$ cat config.mk
export PLATFORM = ihp-sg13g2
export DESIGN_NAME = serial_parity_rx
export DESIGN_NICKNAME = d
export VERILOG_FILES = /design/src/rtl/serial_parity_rx.sv
export SDC_FILE = /design/constraint.sdc
export NUM_CORES = 1
export LEC_CHECK = 0
export BUFFER_PORTS_ARGS = -buffer_cell sg13g2_buf_1
export CORE_MARGIN = 24
export CORE_UTILIZATION = 40
export CTS_BUF_LIST = sg13g2_buf_4
export DETAILED_ROUTE_END_ITERATION = 10
export SKIP_CTS_REPAIR_TIMING = 1
export SYNTH_ARGS = -nofsm -noshare
export SYNTH_HDL_FRONTEND = slang
export SYNTH_SLANG_ARGS = --single-unit
$ cat constraint.sdc
create_clock -name clk -period 1.05 [get_ports clk]
set_input_delay 0.105 -clock clk [delete_from_list [all_inputs] [get_ports clk]]
set_output_delay 0.105 -clock clk [all_outputs]
set_load 0.005 [all_outputs]
$ cat src/rtl/serial_parity_rx.sv
// Serial frame receiver: start bit, DATA_W data bits LSB first, parity bit, stop bit.
// Checks XOR parity and the stop level, then presents the word with error flags.
module serial_parity_rx #(
    parameter int DATA_W = 8,
    parameter bit ODD    = 1'b0
) (
    input  logic              clk,
    input  logic              rst,
    input  logic              din_valid,
    input  logic              din,
    output logic [DATA_W-1:0] dout,
    output logic              dout_valid,
    output logic              parity_err,
    output logic              frame_err,
    output logic              busy
);

    localparam int CNT_W = $clog2(DATA_W + 1);
    localparam logic [CNT_W-1:0] LAST_BIT = CNT_W'(DATA_W - 1);

    localparam logic [1:0] IDLE   = 2'd0;
    localparam logic [1:0] DATA   = 2'd1;
    localparam logic [1:0] PARITY = 2'd2;
    localparam logic [1:0] STOP   = 2'd3;

    logic [1:0]        state;
    logic [CNT_W-1:0]  bit_cnt;
    logic              acc;
    logic              perr;
    logic [DATA_W-1:0] shift_reg;

    // NOTE: all state lives in one clocked block with non-blocking assignments, so every
    // term on a right-hand side is the value from before this edge and no latch can form.
    always_ff @(posedge clk) begin
        if (rst) begin
            state      <= IDLE;
            bit_cnt    <= '0;
            acc        <= 1'b0;
            perr       <= 1'b0;
            shift_reg  <= '0;
            dout       <= '0;
            dout_valid <= 1'b0;
            parity_err <= 1'b0;
            frame_err  <= 1'b0;
        end else begin
            dout_valid <= 1'b0;
            if (din_valid) begin
                case (state)
                    IDLE: begin
                        if (!din) begin
                            state   <= DATA;
                            bit_cnt <= '0;
                            acc     <= 1'b0;
                        end
                    end
                    DATA: begin
                        // Shifting in at the MSB leaves the first data bit in bit 0.
                        shift_reg <= {din, shift_reg[DATA_W-1:1]};
                        acc       <= acc ^ din;
                        bit_cnt   <= bit_cnt + CNT_W'(1);
                        if (bit_cnt == LAST_BIT) state <= PARITY;
                    end
                    PARITY: begin
                        perr  <= acc ^ din ^ ODD;
                        state <= STOP;
                    end
                    STOP: begin
                        // Deliver even on errors; the outputs hold until the next frame ends.
                        state      <= IDLE;
                        dout       <= shift_reg;
                        dout_valid <= 1'b1;
                        parity_err <= perr;
                        frame_err  <= ~din;
                    end
                    default: state <= IDLE;
                endcase
            end
        end
    end

    assign busy = (state != IDLE);

endmodule

; After elaboration in Yosys (flattened, before gate mapping)
; Index checks and enable logic that the tools add are counted.
[totals]
regBits = 27
in_bits = 4
elab_cells = 36
[op_classes]
n_addsub = 1
eq_ne = 6
muxes = 8
bitwise = 3
reduce_logical = 9
[op_table]
columns = cell, n
row1 = case mux 2 bit (4 select lines), 1
row2 = case mux 4 bit (2 select lines), 1
row3 = AND reduction 2 bit, 3
row4 = AND reduction 3 bit, 2
row5 = adder 4 x 1 -> 4 bit (second input constant), 1
row6 = equality test 2 bit (second input constant), 2
row7 = equality test 4 x 3 -> 1 bit (second input constant), 1
row8 = 2-to-1 mux 2 bit, 2
row9 = 2-to-1 mux 4 bit, 1
row10 = != test 2 bit (second input constant), 2
row11 = nonzero test 2 bit, 2
row12 = equality test 2 x 1 -> 1 bit (second input constant), 1
row13 = zero test 2 bit, 1
row14 = 2-to-1 mux 1 bit, 2
row15 = inverter 1 bit, 2
row16 = case mux 1 bit (2 select lines), 1
row17 = OR reduction 2 bit, 1
row18 = XOR 1 bit, 1

; Longest topological paths before layout
[depth]
word_depth = 3
mapped_depth = 6
depth_no_buf = 4

; Worst setup path before layout
; Ideal clock, no wire load.
[synth_path]
kind = register to register
start = register state[1]
end = register bit_cnt[3]
arrival_ps = 664
path_slack_ps = 260
path_stages_with_launch = 6
period_less_slack_ps = 790
cell_sequence = dfrbpq_1 -> buf_8 -> nand3b_1 -> buf_4 -> or3_1 -> a21oi_1
[synth_between]
elab_chain_len = 3
word_cells_on_any_way = 6
cone_classes = eq/ne (2) / mux (1) / reduce/logical (3)
[synth_lines]
columns = item, line
row1 = start: declaration, 26  ; logic [1:0] state;
row2 = start signal: assignment, 36  ; state <= IDLE;
row3 = start signal: assignment, 51  ; state <= DATA;
row4 = start signal: assignment, 61  ; if (bit_cnt == LAST_BIT) state <= PARITY;
row5 = equality test 2 x 1 -> 1 bit / zero test 2 bit (equally long branches), 48  ; case (state)
row6 = nonzero test 2 bit (no line) / != test 2 bit (equally long branches), --
row7 = AND reduction 3 bit (no line), --
row8 = end signal: assignment, 60  ; bit_cnt <= bit_cnt + CNT_W'(1);
row9 = end: declaration, 27  ; logic [CNT_W-1:0] bit_cnt;
; Parallel ways exist; a longest one is shown, timed or not.
; A chain may end at the register's enable or synchronous reset.

; Worst setup path in the final report
[layout_path]
start = register state[0]
end = register dout[3]
[layout_between]
elab_chain_len = 2
[layout_lines]
columns = item, line
row1 = equality test 2 bit, 48
row2 = AND reduction 2 bit (no line), --
row3 = end signal: assignment, 70  ; dout <= shift_reg;
row4 = end: declaration, 11  ; output logic [DATA_W-1:0] dout,
; Every way passes these cells.

==> reports/qor.csv <==
stage,metric,value,unit
clock_network,htreeDepth,2,
clock_network,clkLatencyLatePin,190,ps
grt,grt_first_pass_wirelength,5810,um
sta,fin_crit,946,ps
clock_network,clockBufferDepth,2,
setup_path,r2r_slack,100,ps
synth,yosysTopAreaCellShare,0.612,
grt,grt-ovfl-total,0,
min_path,holdCritPathClass,in -> reg,
route,post-route-drc-count,0,
grt,grt_util_all_layers,0.0373,
clock_network,cts_tree,built,
sta,hold_viol,0,
sta,grt_setup_unrepaired,false,
synth,synth-seq-cells,27,
status,status,completed,
sta,finalSetupViolations,0,
sta,tightest_slew,210,ps
sta,finalCritPeriodShare,0.901,
setup_path,cp_max_fo,7,
pwr,totalPowerFinal,1850,uW
synth,ys.flop_type,dfrbpq_1,
min_path,worst_hold_path.num_cells,3,
route,drt-total-wl,3510,um
clock_network,clk_pin_slew_worst_paths,50,ps
route,ant_nets,0,
clock_network,cts_buffers,5,
setup_path,reg2reg_depth,5,
clock_network,cts_root_buffer,buf_4,
finish,fillerInstances,307,
floorplanning,start_util,0.433,
finish,area_growth,16.5,%
pwr,power_density,734,mW/mm^2
route,dr_total_vias,899,
route,dr_wl_metal3,1450,um
synth,avgSynthCellArea,17.9,um^2
setup_path,critPathLaunch,state[0],
route,vias_per_cell,5.32,
finish,final_layout_size_suffix_gt1_frac,0.0592,
setup_path,critPathKind,reg -> reg,
finish,fin_nets,174,
pwr,power.leakage,0.159,uW
route,first_pass_iters,4,
grt,antenna_found_initial,0,
setup_path,cp-start-kind,flip-flop,
setup_path,worstReg2RegEnd,dout[3],
synth,synth.distinct_cells,25,
synth,netlist.top_cell.by_area,dfrbpq_1,
finish,antenna_cells,0,
grt,grt_max_degree,9,
synth,syn_area,0.00216,mm^2
sta,relSlewSlack,0.916,
sta,drv_fanout,0,
setup_path,cp_data_required_time,1140,ps
route,wl_per_cell,20.8,um
synth,ys_seq_area_frac,0.612,
placed_design,port_buffers,15,
floorplanning,die_h,122,um
sta,setup_tns,0,ps
route,drtIter0Drc,37,
floorplanning,taps,0,
floorplanning,num_rows,18,
sta,drv_slew,0,
synth,synth_common_cells,"dfrbpq_1 (27), nand2_1 (21), a21oi_1 (14), inv_1 (13), a22oi_1 (12)",
placed_design,finalWeightedCongestion,0.461,
route,highest_layer,Metal4,
grt,first_global_vias,947,
floorplanning,core,0.00500,mm^2
pwr,ir_drop,3520,uV
setup_path,arrival,1030,ps
synth,synth_cells,121,
synth,synthTopCellsByArea,"dfrbpq_1 (61%), nand2_1 (7.0%), a22oi_1 (6.0%), a21oi_1 (5.9%), inv_1 (3.3%)",
job,drv_cap,0,
placed_design,hpwl,2770,um
setup_path,crit-reg2reg-launch,state[0],
setup_path,critPathCaptureType,flip-flop,
floorplanning,io_pins,16,
floorplanning,fp.dieW,122,um
synth,yosysWarnings,1,
route,wl_metal2,2010,um
floorplanning,dieArea,0.0148,mm^2
route,wl_metal4,51,um
synth,yosysMostFrequentCell,dfrbpq_1,
clock_network,cts.sinks,27,
sta,fmax,1060,MHz
sta,fin_skew,0.714,ps
setup_path,crit_end,dout[3],
-- report_power, final --
group | internal [uW] | total (uW) | switching [uW]
combinational | 13.9 | 58.7 | 44.8
clock | 179 | 391 | 212
sequential | 1390 | 1400 | 5.53
-- per-stage QoR --
stage                util  std cells  setup slack, ps  hold WS (ps)  area [um^2]
CTS                 0.504        169             71.9           145         2520
detailed placement  0.488        163             91.4           291         2440
finish              0.504        169              104           141         2520
global route        0.504        169             10.3           153         2520
global placement    0.488        163              136           286         2440
floorplan               -        147              260           211         2350
-- layout by cell type, fill, tap and decap left out, drive strengths merged, types with 2 or more instances in the layout --
master  instances
dfrbpq         27
tiehi          27
buf            26
nand2          21
a21oi          15
inv            14
a22oi          12
o21ai           5
nand2b          5
nor2            5
nand3           3
a21o            2
-- kinds of logic (layout without fill, tap and decap cells) --
group / after synthesis / after routing / share of synthesized area
compound gates: 35 / 35 / 0.165
buf+inv: 18 / 40 / 0.0621
flops: 27 / 27 / 0.612
other cells: 1 / 27 / 0.00336
simple gates: 40 / 40 / 0.158
-- final cells by class --
type                            count  area (um^2)  area share
Clock inverter                      1         5.44     0.00216
Sequential cell                    27         1320       0.525
Tie cell                           27          196      0.0778
Multi-Input combinational cell     75          699       0.277
Inverter                           13         70.8      0.0281
Clock buffer                        5         72.6      0.0288
Timing Repair Buffer               21          154      0.0612
-- routing by layer --
metal | track usage | vias to the layer above
Metal1 | - | 502
Metal3 | 0.0558 | 10
Metal2 | 0.0988 | 387
Metal5 | 0 | -
Metal4 | 0 | 0
-- worst max-delay path, cell delays in order, from the launching register on --
cell,delay (ps)
dfrbpq_1,260
and2_1,140
a21oi_2,150
buf_1,140
a22oi_1,100
inv_1,40
-- worst min-delay path by stage --
stage               start            to  slack [ps]
floorplan             din  shift_reg[7]         210
global placement     perr          perr         290
detailed placement   perr          perr         290
CTS                   din  shift_reg[7]         140
global route          din  shift_reg[7]         150
finish                din  shift_reg[7]         140
(Power assumes the default switching activity.)
